File: src/rtl/bram_ctrl_pkg.sv
// Shared types for the single-port BRAM controller.
//   state_t   : controller FSM states (reset hold, zero-fill, run)
//   RSP_DEPTH : read response buffer depth
package bram_ctrl_pkg;

  typedef enum logic [1:0] {
    ST_RST,
    ST_INIT,
    ST_RUN
  } state_t;

  localparam int RSP_DEPTH = 2;

endpackage

File: src/rtl/bram_rsp_fifo.sv
// Two-entry synchronous FIFO holding read data on its way to the consumer.
//   clk, rst_n : clock, async active-low reset (clears contents and pointers)
//   push, din  : write one entry (never issued when full)
//   pop        : drop the head entry (ignored when empty)
//   dout       : head entry, held stable until popped
//   occ        : number of stored entries, 0..2
module bram_rsp_fifo
  import bram_ctrl_pkg::*;
#(
  parameter int D = 18
) (
  input  logic         clk,
  input  logic         rst_n,
  input  logic         push,
  input  logic         pop,
  input  logic [D-1:0] din,
  output logic [D-1:0] dout,
  output logic [1:0]   occ
);

  logic [RSP_DEPTH-1:0][D-1:0] mem;
  logic                        wr_ptr;
  logic                        rd_ptr;
  logic                        pop_ok;

  assign pop_ok = pop && (occ != 2'd0);
  assign dout   = mem[rd_ptr];

  always_ff @(posedge clk or negedge rst_n) begin
    if (!rst_n) begin
      mem    <= '0;
      wr_ptr <= 1'b0;
      rd_ptr <= 1'b0;
      occ    <= 2'd0;
    end else begin
      if (push) begin
        mem[wr_ptr] <= din;
        wr_ptr      <= ~wr_ptr;
      end
      if (pop_ok) rd_ptr <= ~rd_ptr;
      case ({push, pop_ok})
        2'b10:   occ <= occ + 2'd1;
        2'b01:   occ <= occ - 2'd1;
        default: occ <= occ;
      endcase
    end
  end

endmodule

File: src/rtl/bram_sp_port_ctrl.sv
// Initiator-side controller for a single-port read-first block RAM.
// Sequences valid/ready read/write requests onto the RAM port (one access
// per cycle) and returns read data in order through a 2-entry buffer.
// Optionally zero-fills the whole RAM after reset before taking traffic.
//   clk, rst_n                         : clock, async active-low reset
//   req_valid/ready, req_we/addr/wdata : request channel
//   rsp_valid/ready, rsp_rdata         : read response channel
//   init_done                          : high once in RUN
//   ram_en/we/addr/di, ram_dout        : RAM port (dout one cycle after read)
module bram_sp_port_ctrl
  import bram_ctrl_pkg::*;
#(
  parameter int D       = 18,
  parameter int A       = 10,
  parameter int INIT_EN = 1
) (
  input  logic         clk,
  input  logic         rst_n,
  input  logic         req_valid,
  output logic         req_ready,
  input  logic         req_we,
  input  logic [A-1:0] req_addr,
  input  logic [D-1:0] req_wdata,
  output logic         rsp_valid,
  input  logic         rsp_ready,
  output logic [D-1:0] rsp_rdata,
  output logic         init_done,
  output logic         ram_en,
  output logic         ram_we,
  output logic [A-1:0] ram_addr,
  output logic [D-1:0] ram_di,
  input  logic [D-1:0] ram_dout
);

  state_t       state;
  logic [A:0]   init_cnt;
  logic [A:0]   cnt_nxt;
  logic         rd_inflight;
  logic [1:0]   occ;
  logic         fire;
  logic         pop;

  assign pop       = rsp_valid && rsp_ready;
  assign rsp_valid = (occ != 2'd0);

  // Accept only if the buffer can absorb everything already committed:
  // occ + rd_inflight - pop < 2, rearranged to avoid an unsigned underflow.
  // Writes obey the same rule so req_ready never depends on req_we.
  assign req_ready = (state == ST_RUN) &&
                     (({1'b0, occ} + {2'b00, rd_inflight}) < (3'd2 + {2'b00, pop}));
  assign fire      = req_valid && req_ready;

  // Counter MSB flags the step past the last address.
  assign cnt_nxt = init_cnt + {{A{1'b0}}, 1'b1};

  always_comb begin
    ram_en   = 1'b0;
    ram_we   = 1'b0;
    ram_addr = '0;
    ram_di   = '0;
    case (state)
      ST_INIT: begin
        ram_en   = 1'b1;
        ram_we   = 1'b1;
        ram_addr = init_cnt[A-1:0];
      end
      ST_RUN: begin
        ram_en   = fire;
        ram_we   = fire && req_we;
        ram_addr = req_addr;
        ram_di   = req_wdata;
      end
      default: ;
    endcase
  end

  always_ff @(posedge clk or negedge rst_n) begin
    if (!rst_n) begin
      state     <= ST_RST;
      init_cnt  <= '0;
      init_done <= 1'b0;
    end else begin
      case (state)
        ST_RST: begin
          if (INIT_EN != 0) begin
            state <= ST_INIT;
          end else begin
            state     <= ST_RUN;
            init_done <= 1'b1;
          end
        end
        ST_INIT: begin
          if (cnt_nxt[A]) begin
            state     <= ST_RUN;
            init_done <= 1'b1;
            init_cnt  <= '0;
          end else begin
            init_cnt <= cnt_nxt;
          end
        end
        ST_RUN:  state <= ST_RUN;
        default: state <= ST_RST;
      endcase
    end
  end

  // RAM dout is valid the cycle after a read is issued; push it then.
  always_ff @(posedge clk or negedge rst_n) begin
    if (!rst_n) rd_inflight <= 1'b0;
    else        rd_inflight <= fire && !req_we;
  end

  bram_rsp_fifo #(.D(D)) u_rsp_fifo (
    .clk   (clk),
    .rst_n (rst_n),
    .push  (rd_inflight),
    .pop   (pop),
    .din   (ram_dout),
    .dout  (rsp_rdata),
    .occ   (occ)
  );

endmodule

File: config.mk
export PLATFORM = asap7
export DESIGN_NAME = bram_sp_port_ctrl
export DESIGN_NICKNAME = d
export VERILOG_FILES = /design/src/rtl/bram_ctrl_pkg.sv /design/src/rtl/bram_rsp_fifo.sv /design/src/rtl/bram_sp_port_ctrl.sv
export SDC_FILE = /design/constraint.sdc
export NUM_CORES = 1
export LEC_CHECK = 0
export BUFFER_PORTS_ARGS = -buffer_cell BUFx2_ASAP7_75t_R
export CAP_MARGIN = 15
export CELL_PAD_IN_SITES_DETAIL_PLACEMENT = 0
export CELL_PAD_IN_SITES_GLOBAL_PLACEMENT = 1
export CORE_MARGIN = 1.5
export CORE_UTILIZATION = 45
export CORNER = TC
export CTS_BUF_LIST = BUFx4_ASAP7_75t_R BUFx8_ASAP7_75t_R
export DETAILED_ROUTE_END_ITERATION = 7
export PLACE_DENSITY_LB_ADDON = 0.1
export SLEW_MARGIN = 10
export SYNTH_ARGS = -nofsm -noshare
export SYNTH_HDL_FRONTEND = slang
export SYNTH_SLANG_ARGS = --single-unit
export TNS_END_PERCENT = 20
File: constraint.sdc
# times in ps, capacitances in fF
create_clock -name clk -period 435 [get_ports clk]
set_input_delay 108.75 -clock clk [delete_from_list [all_inputs] [get_ports clk]]
set_output_delay 108.75 -clock clk [all_outputs]
set_load 2 [all_outputs]
* Yosys cells after proc, flatten, opt, wreduce, memory -nomap -nowiden
Index checks and enable logic that the tools add are counted.
** Storage, ports and cells
- Register bits :: 55
- Latch bits :: 0
- RAM bits :: 0
- ROM bits :: 0
- Input bits :: 51
- Output and inout port bits :: 51
- Word-level logic and storage cells :: 50
- Memories kept :: 0
** Cells by class
- Add/sub/neg operators :: 5
- $mul :: 0
- Divide/modulo/power cells :: 0
- $lt $le $gt $ge :: 4
- Equality and inequality tests :: 5
- Shifts and indexed selects :: 0
- Multiplexer cells :: 13
- Bitwise operators :: 2
- Reductions and logical operators :: 12
** Operator list (number)
- 18-bit two-way mux :: 4
- 36-bit bitwise mux :: 1
- 10-bit one-hot mux with 2 select lines :: 1
- 18-bit demux with 1-bit select :: 1
- 11-bit by 1-bit adder with 11-bit output, second input constant :: 1
- 10-bit two-way mux :: 1
- 1-bit logical AND :: 7
- 2-bit one-hot mux with 3 select lines :: 1
- 2-bit by 1-bit equality test with 1-bit output, second input constant :: 2
- 2-bit equality test, second input constant :: 2
- 1-bit by 2-bit less-than comparator with 1-bit output, second input constant :: 2
- 1-bit one-hot mux with 2 select lines :: 2
- 2-bit one-hot mux with 2 select lines :: 1
- 2-bit nonzero test :: 2
- 2-bit by 1-bit adder with 3-bit output :: 1
- 2-bit by 1-bit adder with 3-bit output, first input constant :: 1
- 3-bit less-than comparator :: 1
- 2-bit by 1-bit adder with 2-bit output, second input constant :: 1
- 2-bit logical NOT :: 1
- 2-bit two-way mux :: 1
- 2-bit != test, second input constant :: 1
- 1-bit inverter :: 2
- 2-bit AND reduction :: 1
- 2-bit by 1-bit subtractor with 2-bit output, second input constant :: 1
- 2 further kinds :: 2

* Logic depth before layout (Yosys ltp)
Gate-level depths: netlist (run 1).
- Depth in word-level cells :: 8
- Mapped depth :: 6
- Mapped depth without buffers :: 4

* Cells and area by module
From an unflattened synthesis (run 1), not the netlist that was laid out.
** Unflattened totals
- Cell total of the unflattened synthesis :: 302
- Area, all modules :: 42.938 um2
** By module, submodules not included
- bram_rsp_fifo :: instances 1, cells each 196, area an instance 29.043 um2, sequential area each 15.163 um2
- bram_sp_port_ctrl :: instances 1, cells each 106, area an instance 13.895 um2, sequential area each 5.307 um2

* Least setup slack after synthesis (run 1)
No wires, ideal clock.
- Path type :: input -> output
- Start point :: input rsp_ready
- End point :: output ram_en
- Arrival :: 211.2 ps
- Data required time :: 326.2 ps
- Setup slack :: 115.1 ps
- Stages on the path :: 4
- Path buffers :: 0
- Cells stage by stage :: OR2x2 AO22x1 AND3x1 OR2x2
** Between the ends
- Longest elaborated chain between the ends :: 6
** RTL lines
- from (decl) :: RTL line bram_sp_port_ctrl.sv:25 : input logic rsp_ready,
- 1-bit logical AND :: RTL line bram_sp_port_ctrl.sv:43 : assign pop = rsp_valid && rsp_ready;
- 2-bit by 1-bit adder with 3-bit output :: RTL line bram_sp_port_ctrl.sv:50 : (({1'b0, occ} + {2'b00, rd_inflight}) < (3'd2 + {2'b00, pop}));
- 3-bit less-than comparator :: RTL line bram_sp_port_ctrl.sv:50
- 1-bit logical AND :: RTL line bram_sp_port_ctrl.sv:49 : assign req_ready = (state == ST_RUN) &&
- 1-bit logical AND :: RTL line bram_sp_port_ctrl.sv:51 : assign fire = req_valid && req_ready;
- 1-bit one-hot mux with 2 select lines :: RTL line bram_sp_port_ctrl.sv:61 : case (state)
- to (decl) :: RTL line bram_sp_port_ctrl.sv:28 : output logic ram_en,
Every way passes these cells.

* Worst setup path in the final report (run 1)
- Start point :: register state[1]
- End point :: output ram_we
** Between the ends
- Longest elaborated chain between the ends :: 5
- Elaborated cells between the ends (all ways) :: 6
- Those cells by class :: eq/ne: 2; mux: 1; reduce/logical: 3
** RTL lines
- from (decl) :: RTL line bram_sp_port_ctrl.sv:35 : state_t state;
- from (signal assigned) :: RTL line bram_sp_port_ctrl.sv:79 : state <= ST_RST;
- from (signal assigned) :: RTL line bram_sp_port_ctrl.sv:86 : state <= ST_INIT;
- from (signal assigned) :: RTL line bram_sp_port_ctrl.sv:88 : state <= ST_RUN;
- 2-bit equality test :: RTL line bram_sp_port_ctrl.sv:49, bram_sp_port_ctrl.sv:61
- 1-bit logical AND :: RTL line bram_sp_port_ctrl.sv:49
- 1-bit logical AND :: RTL line bram_sp_port_ctrl.sv:51
- 1-bit logical AND :: RTL line bram_sp_port_ctrl.sv:69 : ram_we = fire && req_we;
- 1-bit one-hot mux with 2 select lines * :: RTL line bram_sp_port_ctrl.sv:61
- to (decl) :: RTL line bram_sp_port_ctrl.sv:29 : output logic ram_we,
Mark *: on every way between the ends. The rest lies on a longest branch, timed or not.

==> results of run 1 <==
[metrics by stage]
stage / worst slack (ps) / instance area [um^2] / hold slack (ps)
after floorplan: 115 / 43.5 / 53.9
after global placement: 68.9 / 52.1 / 56.1
after detailed placement: 67.3 / 52.1 / 56.0
after CTS: 51.5 / 52.8 / 55.3
after global routing: 41.3 / 52.8 / 56.0
final: 52.6 / 52.8 / 54.7
[Yosys cell counts]
library cell   n
DFFASRHQNx1   54
AO21x1        39
NOR2x1        38
INVx1         33
NAND2x1       22
OA21x2        20
AND3x1        19
BUFx2         17
AO22x1        10
XNOR2x2        9
AND2x2         8
OR3x1          4
OR4x1          3
OR4x2          3
OAI21x1        2
OR2x2          2
XNOR2x1        2
OR5x1          1
OR5x2          1
TIEHIx1        1
XOR2x2         1
[sequential cells by signal, indices dropped and copies added, names as in the netlist]
signal / cells
u_rsp_fifo.mem: 36
init_cnt: 10
state: 2
u_rsp_fifo.occ: 2
init_done: 1
rd_inflight: 1
u_rsp_fifo.rd_ptr: 1
u_rsp_fifo.wr_ptr: 1
[how the worst max path moves through the flow]
stage,start,depth (start not counted),to
after CTS,u_rsp_fifo.occ[0]$_DFFE_PN0P_,5,ram_en
after floorplan,rsp_ready,4,ram_en
final,state[1]$_DFFE_PN0P_,5,ram_we
after global placement,rsp_ready,6,ram_en
after global routing,state[1]$_DFFE_PN0P_,5,ram_we
after detailed placement,rsp_ready,6,ram_en
[logic make-up (layout without fill, tap and decap cells)]
kind of cell / count (synthesis) / after routing
AOI/OAI and AO/OA: 71 / 71
DFF: 54 / 54
and+or+nand+nor: 101 / 101
xor gates and xnor gates: 12 / 12
other: 1 / 54
buffers and inverters: 50 / 146
[power breakdown]
group	switching (W)	total, W	internal (W)
Clock	0.0000438	0.0000701	0.0000262
Sequential	0.000000441	0.0000835	0.0000831
Combinational	0.0000411	0.0000808	0.0000396
[cell type report]
type	count	area (um^2)	area share, %
Timing Repair Buffer	106	7.80	14.8
Multi-Input combinational cell	184	18.0	34.1
Tie cell	54	2.36	4.48
Sequential cell	54	20.5	38.8
Inverter	33	1.44	2.74
Clock inverter	1	0.0875	0.166
Tap cell	68	1.98	3.76
Clock buffer	6	0.612	1.16
[layer usage]
layer  part of all wire (%)  wire (um)
M6                        0          0
M3                       44        362
M5                      8.9         74
M7                        0          0
M4                      9.7         80
M2                       37        308
==> metrics.md, run 1 <==
| Metric | Value |
|---|---|
| Via-per-instance ratio | 5.88 |
| First-pass GRT wire length | 1350 um |
| Placer Congestion | 0.540 |
| GRT Util Overall | 6.27% |
| # clock sinks | 54 |
| CTS tree | built |
| Fillers | 540 |
| Worst r2r path cells | 4 |
| CP max stage cell | DFFASRHQNx1 |
| Clk root buf | BUFx4 |
| HP Class | reg -> reg |
| H-tree depth | 2 |
| Crit. End Element | primary output |
| Mapped cell area | 41.2 um^2 |
| Final Max Tran Viols | 0 |
| Total number of yosys warnings | 1 |
| Die Span Y | 12.6 um |
| TritonCTS Buffers | 5 |
| Unrepaired setup endpoints after global routing | false |
| Placed insts | 499 |
| Endpoints failing setup | 0 |
| Area Growth Syn to Fin | 28.1% |
| Crit path DAT | 274 ps |
| Die X-Extent | 12.6 um |
| Clk_skew | 3.49 ps |
| Hold path startpoint | init_done$_DFFE_PN0P_ |
| Layout Cells excl Fill | 506 |
| Power per cell area | 4440 mW/mm^2 |
| Register bit total from synthesis | 54 |
| Share of layout cells above drive strength 1 | 35.8% |
| Largest net degree at the start of global routing | 55 |
| Cell variety after synth | 21 |
| Vias in the first global route | 2818 |
| Worst-skew pair later-pin latency | 58 ps |
| CTS resizes | 0 |
| Largest family of logic cells by synthesized area | simple AND/OR/NAND/NOR gates |
| Commonest non-fill, non-tap cells in the layout | BUFx2 (101), DFFASRHQNx1 (54), TIEHIx1 (54) |
| Worst-path clk slew | 28 ps |
| Busiest layer in global routing | M2 |
| Max-cap viol count | 0 |
| Via count | 2974 |
| Sequential share of the synthesized area | 49.7% |
| Min-Delay Path Depth | 1 |
| Total die area | 158 um^2 |
| Leakage Power | 41.1 nW |
| CORE AREA | 87.2 um^2 |
| Top-area cell type share of the netlist area | 49.7% |
| Antenna-violating nets left | 0 |
| M2 GRT Util | 13.0% |
| Most common cell after layout, fill and taps aside | BUFx2 |
| Least-Margin Pin Slew | 248 ps |
| Worst slew margin | 22.5% |
| Reg2reg start | init_cnt[0]$_DFFE_PN0P_ |
| GR Overflow Total | 0 |
| ANT cells | 0 |
| # nets final | 489 |
| WHS Endpoint | init_done$_DFFE_PN0P_ |
| F_max | 2.62 GHz |
| I/O pin count | 102 |
| Initial DRT Pass Iterations | 3 |
| Peak supply drop | 1.81 mV |
| Crit path max fanout | 12 |
| Hold buffer count at cts | 0 |
| Compound-Gate Fraction of Synth Area | 17.0% |
| Outcome | finished clean |
| M3 Track Usage GR | 11.7% |
| Hold Fails Final Rpt | 0 |
| Worst path cell trace | INVx1 > AND2x2 > AND3x1 > AO21x1 > BUFx2 |
| Syn Area/Cell | 0.143 um^2 |
| R2R Path End | init_cnt[9]$_DFFE_PN0P_ |
| DR DRC count | 0 |
| Synth Instances | 289 |
| Minimum clock period | 382 ps |
| Starting Density | 47.2% |
| Routing usage on M4 | 2.90% |
| Final Core Density | 60.5% |
| Final Total Pwr | 0.000234 W |
| Slowest cell delay on critical path | 80 ps |
| Worst EP required | 326 ps |
| Simple logic cell fraction of the synthesized area | 21.9% |
| Top post-synthesis cells by area | DFFASRHQNx1 (50%), AO21x1 (8.3%), NOR2x1 (8.1%), OA21x2 (5.0%), NAND2x1 (4.7%) |
| DP HPWL | 633 um |
| FF-to-FF setup slack | 155 ps |
| IO buf count | 101 |
| Post-synthesis xor/xnor area fraction | 4.74% |
| Final TNS setup | 0 ps |
| WL final | 827 um |
| CP Buf/Inv Count | 2 |
| Post-CTS Setup Inserts | 0 |
| Post-synthesis adder-cell area fraction | 0% |
| Cell Rows | 34 |
| Crit path kind | reg -> out |
| Tcrit/Tclk final | 87.9% |
| WL/cell | 1.63 um |
| Clock Tree Buf Depth | 2 |
| Worst setup SP type | flop |
| Cell taking the most area after synthesis | DFFASRHQNx1 |
| Crit path max-delay family | flip-flops |
| Iteration-0 DRC Markers | 53 |
No activity file was read; power rests on OpenSTA's default activity.
==> inputs of run 2 (changes only) <==
Settings changed: CORE_UTILIZATION 45 to 40.
==> metrics.md, run 2 (synthesized netlist as in run 1, its figures left out) <==
| Metric | Value |
|---|---|
| M3 WL | 388 um (+7.2%) |
| # clock sinks | 54 (unchanged) |
| Crit path max-delay family | simple AND/OR/NAND/NOR gates |
| Commonest non-fill, non-tap cells in the layout | BUFx2 (101), DFFASRHQNx1 (54), TIEHIx1 (54) |
| Clk root buf | BUFx4 |
| F_max | 2.59 GHz (-0.87%) |
| Most common cell after layout, fill and taps aside | BUFx2 |
| CORE AREA | 101 um^2 (+16%) |
| # nets final | 489 (unchanged) |
| Clock power frac | 31.6% (+1.7 points) |
| HP Class | reg -> reg |
| P_sw | 0.0000931 W (+9.1%) |
| Reg2reg start | init_cnt[0]$_DFFE_PN0P_ |
| Via-per-instance ratio | 5.74 (-2.4%) |
| M4 WL | 68 um (-15%) |
| M2 GRT Util | 13.5% (+0.50 points) |
| Clock Tree Buf Depth | 2 (unchanged) |
| Logic pwr share | 33.8% (-0.7 points) |
| WL/cell | 1.67 um (+2.3%) |
| Fin worst setup slack | 49.2 ps (-3.37 ps) |
| Hold Slack | 54.3 ps (-0.440 ps) |
| Die Span Y | 13.1 um (+4.6%) |
| Vias in the first global route | 2938 (+4.3%) |
| ANT cells | 0 (unchanged) |
| DP HPWL | 638 um (+0.81%) |
| Area Growth Syn to Fin | 29.2% |
| Internal | 0.000148 W (-0.75%) |
| I/O pin count | 102 (unchanged) |
| WHS Endpoint | init_done$_DFFE_PN0P_ |
| GRT Util Overall | 6.04% (-0.23 points) |
| CP Buf/Inv Count | 1 (-1) |
| Largest net degree at the start of global routing | 55 (unchanged) |
| CTS tree | built |
| Starting Density | 40.8% (-6.4 points) |
| Sw frac | 38.6% (+2.2 points) |
| Most flop-heavy register | u_rsp_fifo.mem |
| Crit path kind | reg -> out |
| Worst path cell trace | OR2x2 > AO22x1 > AND3x1 > OR2x2 > BUFx2 |
| TritonCTS Buffers | 5 (unchanged) |
| Min-Delay Path Depth | 1 (unchanged) |
| Layout Cells excl Fill | 513 (+1.4%) |
| H-tree depth | 2 (unchanged) |
| Unrepaired setup endpoints after global routing | false |
| Largest register FFs | 36 (unchanged) |
| Least-Margin Pin Slew | 244 ps (-4.32 ps) |
| Worst setup SP type | flop |
| Seq pwr share | 34.6% (-1.0 points) |
| Placer Congestion | 0.529 (-2.0%) |
| DR DRC count | 0 (unchanged) |
| Power per cell area | 4530 mW/mm^2 (+1.9%) |
| Hold Fails Final Rpt | 0 (unchanged) |
| Die X-Extent | 13.1 um (+4.6%) |
| Share of layout cells above drive strength 1 | 36.0% (+0.15 points) |
| Busiest layer in global routing | M2 |
| FF-to-FF setup slack | 157 ps (+2 ps) |
| Crit-path most repeated cell | OR2x2 |
| Routing usage on M4 | 2.54% (-0.35 points) |
| GR Overflow Total | 0 (unchanged) |
| First-pass GRT wire length | 1410 um (+4.5%) |
| Crit path DAT | 277 ps (+3 ps) |
| Clk_skew | 4.88 ps (+1.39 ps) |
| Crit path max fanout | 4 (-8) |
| WL final | 858 um (+3.7%) |
| Biggest regs | u_rsp_fifo.mem x36, init_cnt x10 |
| Setup Slack @ Placement | 68.2 ps (+0.868 ps) |
| Outcome | finished clean |
| CTS resizes | 0 (unchanged) |
| Slowest cell delay on critical path | 79 ps (about the same) |
| Minimum clock period | 386 ps (+3.37 ps) |
| Iteration-0 DRC Markers | 101 (+91%) |
| Peak supply drop | 1.50 mV (-17%) |
| Via count | 2944 (-1.0%) |
| Total die area | 173 um^2 (+9.4%) |
| Crit. End Element | primary output |
| Placed insts | 505 (+1.2%) |
| Worst-path clk slew | 33 ps (+5 ps) |
| M3 Track Usage GR | 10.8% (-0.85 points) |
| Antenna-violating nets left | 0 (unchanged) |
| WL M2 | 337 um (+9.4%) |
| Post-CTS Setup Inserts | 0 (unchanged) |
| Max-cap viol count | 0 (unchanged) |
| Worst-skew pair later-pin latency | 61 ps (+3 ps) |
| Worst EP required | 326 ps (about the same) |
| Endpoints failing setup | 0 (unchanged) |
| Worst slew margin | 23.9% (+1.3 points) |
| Final Max Tran Viols | 0 (unchanged) |
| Worst r2r path cells | 4 (unchanged) |
| IO buf count | 101 (unchanged) |
| Hold buffer count at cts | 0 (unchanged) |
| Initial DRT Pass Iterations | 2 (-1) |
| Hold path startpoint | init_done$_DFFE_PN0P_ |
| CP max stage cell | DFFASRHQNx1 |
| R2R Path End | init_cnt[9]$_DFFE_PN0P_ |
| Tcrit/Tclk final | 88.7% (+0.77 points) |
| Cell Rows | 37 (+8.8%) |
| Leakage Power | 41.3 nW (+0.30%) |
| Final TNS setup | 0 ps (unchanged) |
run 2: final cells by class:
type / instances / area (um^2)
clock inverter: 3 / 0.496
tap: 74 / 2.16
fill: 569 / 47.6
multi-input combinational: 184 / 18.0
timing repair buffer: 106 / 7.80
tie: 54 / 2.36
inverter: 33 / 1.44
sequential: 54 / 20.5
clock buffer: 5 / 0.510
run 2: per-stage QoR:
step	total power (W)	area, um^2	utilization, %
6_report	0.000241	53.2	52.8
5_1_grt	0.000253	53.2	52.8
4_1_cts	0.000245	53.2	52.8
3_5_place_dp	0.000169	52.2	51.8
3_3_place_gp	0.000169	52.2	51.8
2_1_floorplan	0.000138	43.5	-
run 2: metal layers:
metal  share of wire, %  vias up
M7                    0        -
M6                    0        0
M5                  7.3        0
M4                  7.9       74
M3                   45      147
M2                   39     1543
M1                    -     1180
run 2: worst reg2reg max path: cells and delay by family, from the launching register on:
kind             cells  stage delay (ps)
XOR/XNOR             1               14
flip-flops           1               84
AND/OR/NAND/NOR      3              162
run 2: power groups by stage:
stage / combinational [W] / sequential, W / clock (W)
after global routing: 0.0000867 / 0.0000834 / 0.0000828
after floorplan: 0.0000515 / 0.0000862 / 0
final: 0.0000815 / 0.0000834 / 0.0000762
after detailed placement: 0.0000828 / 0.0000865 / 0
after global placement: 0.0000826 / 0.0000865 / 0
after CTS: 0.0000830 / 0.0000834 / 0.0000787
run 2: worst max-delay path by stage:
stage                             startpoint  endpoint  slack [ps]  depth (start not counted)
2_1_floorplan                      rsp_ready    ram_en         115                          4
3_5_place_dp                       rsp_ready    ram_en          68                          6
5_1_grt                 state[1]$_DFFE_PN0P_    ram_en          36                          5
3_3_place_gp                       rsp_ready    ram_en          69                          6
4_1_cts        u_rsp_fifo.occ[0]$_DFFE_PN0P_    ram_en          49                          5
6_report       u_rsp_fifo.occ[0]$_DFFE_PN0P_    ram_en          49                          5
==> inputs of run 3 (changes only) <==
Settings changed: CORE_UTILIZATION 40 to 25, MAX_ROUTING_LAYER from default to M5, PLACE_DENSITY from default to 0.6, PLACE_DENSITY_LB_ADDON 0.1 to default.
==> metrics.md, run 3 (synthesized netlist as in run 1, its figures left out) <==
| Metric | Value |
|---|---|
| DP HPWL | 679 um (+6.5%) |
| WL M2 | 391 um (+16%) |
| Largest net degree at the start of global routing | 55 (unchanged) |
| Slowest cell delay on critical path | 76 ps (-2 ps) |
| Clk_skew | 3.50 ps (-1.38 ps) |
| Clock power frac | 31.2% (-0.4 points) |
| Max-cap viol count | 0 (unchanged) |
| Reg2reg start | state[1]$_DFFE_PN0P_ |
| Crit path max-delay family | simple AND/OR/NAND/NOR gates |
| M2 GRT Util | 10.3% (-3.2 points) |
| CTS resizes | 0 (unchanged) |
| IO buf count | 101 (unchanged) |
| P_sw | 0.0000871 W (-6.5%) |
| H-tree depth | 2 (unchanged) |
| Placed insts | 524 (+3.8%) |
| Commonest non-fill, non-tap cells in the layout | BUFx2 (101), DFFASRHQNx1 (54), TIEHIx1 (54) |
| Worst setup SP type | flop |
| Antenna-violating nets left | 0 (unchanged) |
| Critical Path Start | u_rsp_fifo.occ[0]$_DFFE_PN0P_ |
| Peak supply drop | 1.25 mV (-17%) |
| Logic pwr share | 33.7% (about the same) |
| Tcrit/Tclk final | 88.7% (about the same) |
| Worst r2r path cells | 5 (+1) |
| Power per cell area | 4470 mW/mm^2 (-1.3%) |
| Leakage Power | 41.1 nW (-0.32%) |
| Final TNS setup | 0 ps (unchanged) |
| Endpoints failing setup | 0 (unchanged) |
| Crit path kind | reg -> out |
| CP max stage cell | DFFASRHQNx1 |
| I/O pin count | 102 (unchanged) |
| Worst-path clk slew | 28 ps (-5 ps) |
| Setup Slack @ Placement | 62.8 ps (-5.38 ps) |
| M3 Track Usage GR | 7.88% (-3.0 points) |
| Initial DRT Pass Iterations | 2 (unchanged) |
| F_max | 2.59 GHz (about the same) |
| Busiest layer in global routing | M2 |
| Vias in the first global route | 2922 (-0.54%) |
| Fillers | 790 (+39%) |
| M4 WL | 101 um (+49%) |
| Hold Fails Final Rpt | 0 (unchanged) |
| Via-per-instance ratio | 5.57 (-3.0%) |
| Hold path startpoint | init_done$_DFFE_PN0P_ |
| # nets final | 488 (-0.20%) |
| Hold buffer count at cts | 0 (unchanged) |
| WL/cell | 1.76 um (+5.2%) |
| Starting Density | 25.4% (-15 points) |
| First-pass GRT wire length | 1450 um (+3.0%) |
| Crit-path most repeated cell | OR2x2 |
| Critical path depth | 5 (unchanged) |
| Sw frac | 36.4% (-2.2 points) |
| Multi-input logic area | 18.0 um^2 (unchanged) |
| Fin worst setup slack | 49.3 ps (+0.0844 ps) |
| Minimum clock period | 386 ps (-0.0844 ps) |
| Via count | 2956 (+0.41%) |
| Clk root buf | BUFx4 |
| HP Class | reg -> reg |
| Die Span Y | 15.8 um (+20%) |
| Least-Margin Pin Slew | 243 ps (-0.0427 ps) |
| Seq pwr share | 35.1% (+0.5 points) |
| Area Growth Syn to Fin | 29.8% |
| GRT Util Overall | 5.96% (-0.075 points) |
| GR Overflow Total | 0 (unchanged) |
| CORE AREA | 162 um^2 (+61%) |
| Most common cell after layout, fill and taps aside | BUFx2 |
| # clock sinks | 54 (unchanged) |
| M3 WL | 381 um (-1.8%) |
| Reg area | 20.5 um^2 (unchanged) |
| TritonCTS Buffers | 5 (unchanged) |
| WL final | 934 um (+8.9%) |
| Internal | 0.000152 W (+2.7%) |
| Worst EP required | 326 ps (about the same) |
| Worst-skew pair later-pin latency | 59 ps (-2 ps) |
| Worst path cell trace | OR2x2 > AO22x1 > AND3x1 > OR2x2 > BUFx2 |
| Biggest regs | u_rsp_fifo.mem x36, init_cnt x10 |
| Final Max Tran Viols | 0 (unchanged) |
| Crit path DAT | 277 ps (about the same) |
| Largest register FFs | 36 (unchanged) |
| Worst slew margin | 23.9% (about the same) |
| Outcome | finished clean |
| Most flop-heavy register | u_rsp_fifo.mem |
| Share of layout cells above drive strength 1 | 35.7% (-0.29 points) |
| DR DRC count | 0 (unchanged) |
| CTS tree | built |
| Final Core Density | 32.9% (-20 points) |
| Iteration-0 DRC Markers | 47 (-53%) |
| ANT cells | 0 (unchanged) |
| Crit. End Element | primary output |
| Post-CTS Setup Inserts | 0 (unchanged) |
| Clock Tree Buf Depth | 2 (unchanged) |
| Cell Rows | 47 (+27%) |
| Layout Cells excl Fill | 531 (+3.5%) |
| Min-Delay Path Depth | 1 (unchanged) |
| CP Buf/Inv Count | 1 (unchanged) |
| Die X-Extent | 15.8 um (+20%) |
| Final Total Pwr | 0.000239 W (-0.83%) |
| Total die area | 251 um^2 (+45%) |
| Routing usage on M4 | 2.65% (+0.10 points) |
| Crit path max fanout | 4 (unchanged) |
| Placer Congestion | 0.589 (+11%) |
| Unrepaired setup endpoints after global routing | false |
run 3: changes by cell type in the layout (fill, tap and decap cells not counted):
cell          previous run  this run
BUFx3                    5         4
BUFx8                    0         1
CKINVDCx5p33             1         0
INVx5                    1         0
run 3: worst reg2reg max path, stage delays in order, from the launching register on:
cell         delay (ps)
DFFASRHQNx1          78
INVx1                19
BUFx3                35
OR4x2                59
OR5x1                56
XNOR2x1              14
run 3: worst paths after layout:
| check | endpoint | slack, ps |
|---|---|---|
| setup / recovery | ram_en | 49 |
| max in group asynchronous | u_rsp_fifo.mem[17]$_DFFE_PN0P_ | 294 |
| hold reg to reg | init_done$_DFFE_PN0P_ | 56 |
| min in group asynchronous | init_cnt[1]$_DFFE_PN0P_ | 95 |
| setup reg to reg | init_cnt[9]$_DFFE_PN0P_ | 158 |
| hold / removal | init_done$_DFFE_PN0P_ | 56 |
run 3: layout make-up:
cell class	count	area share [%]
flip-flops and latches	54	38.3
multi-input cells	184	33.6
repair buffers	105	14.4
well taps	94	5.13
tie cells	54	4.42
inverters	33	2.70
clock buffers	6	1.28
clock inverters	1	0.136
run 3: stage by stage:
| step | hold slack (ps) | cell area, um^2 |
|---|---|---|
| finish | 55.5 | 53.5 |
| global route | 57.3 | 53.5 |
| CTS | 55.9 | 53.5 |
| detailed placement | 56.9 | 52.7 |
| global placement | 56.3 | 52.7 |
| floorplan | 53.9 | 43.5 |
run 3: power groups by stage:
stage,Sequential [W],Clock (W),Combinational (W)
2_1_floorplan,0.0000862,0,0.0000515
3_3_place_gp,0.0000868,0,0.0000825
3_5_place_dp,0.0000868,0,0.0000825
4_1_cts,0.0000839,0.0000779,0.0000827
5_1_grt,0.0000838,0.0000822,0.0000861
6_report,0.0000839,0.0000746,0.0000806
run 3: routing by layer:
metal | vias to the layer above | share of wire [%]
M7 | - | 0
M3 | 154 | 41
M6 | 0 | 0
M2 | 1581 | 42
M4 | 46 | 11
M5 | 0 | 6.4
M1 | 1175 | -
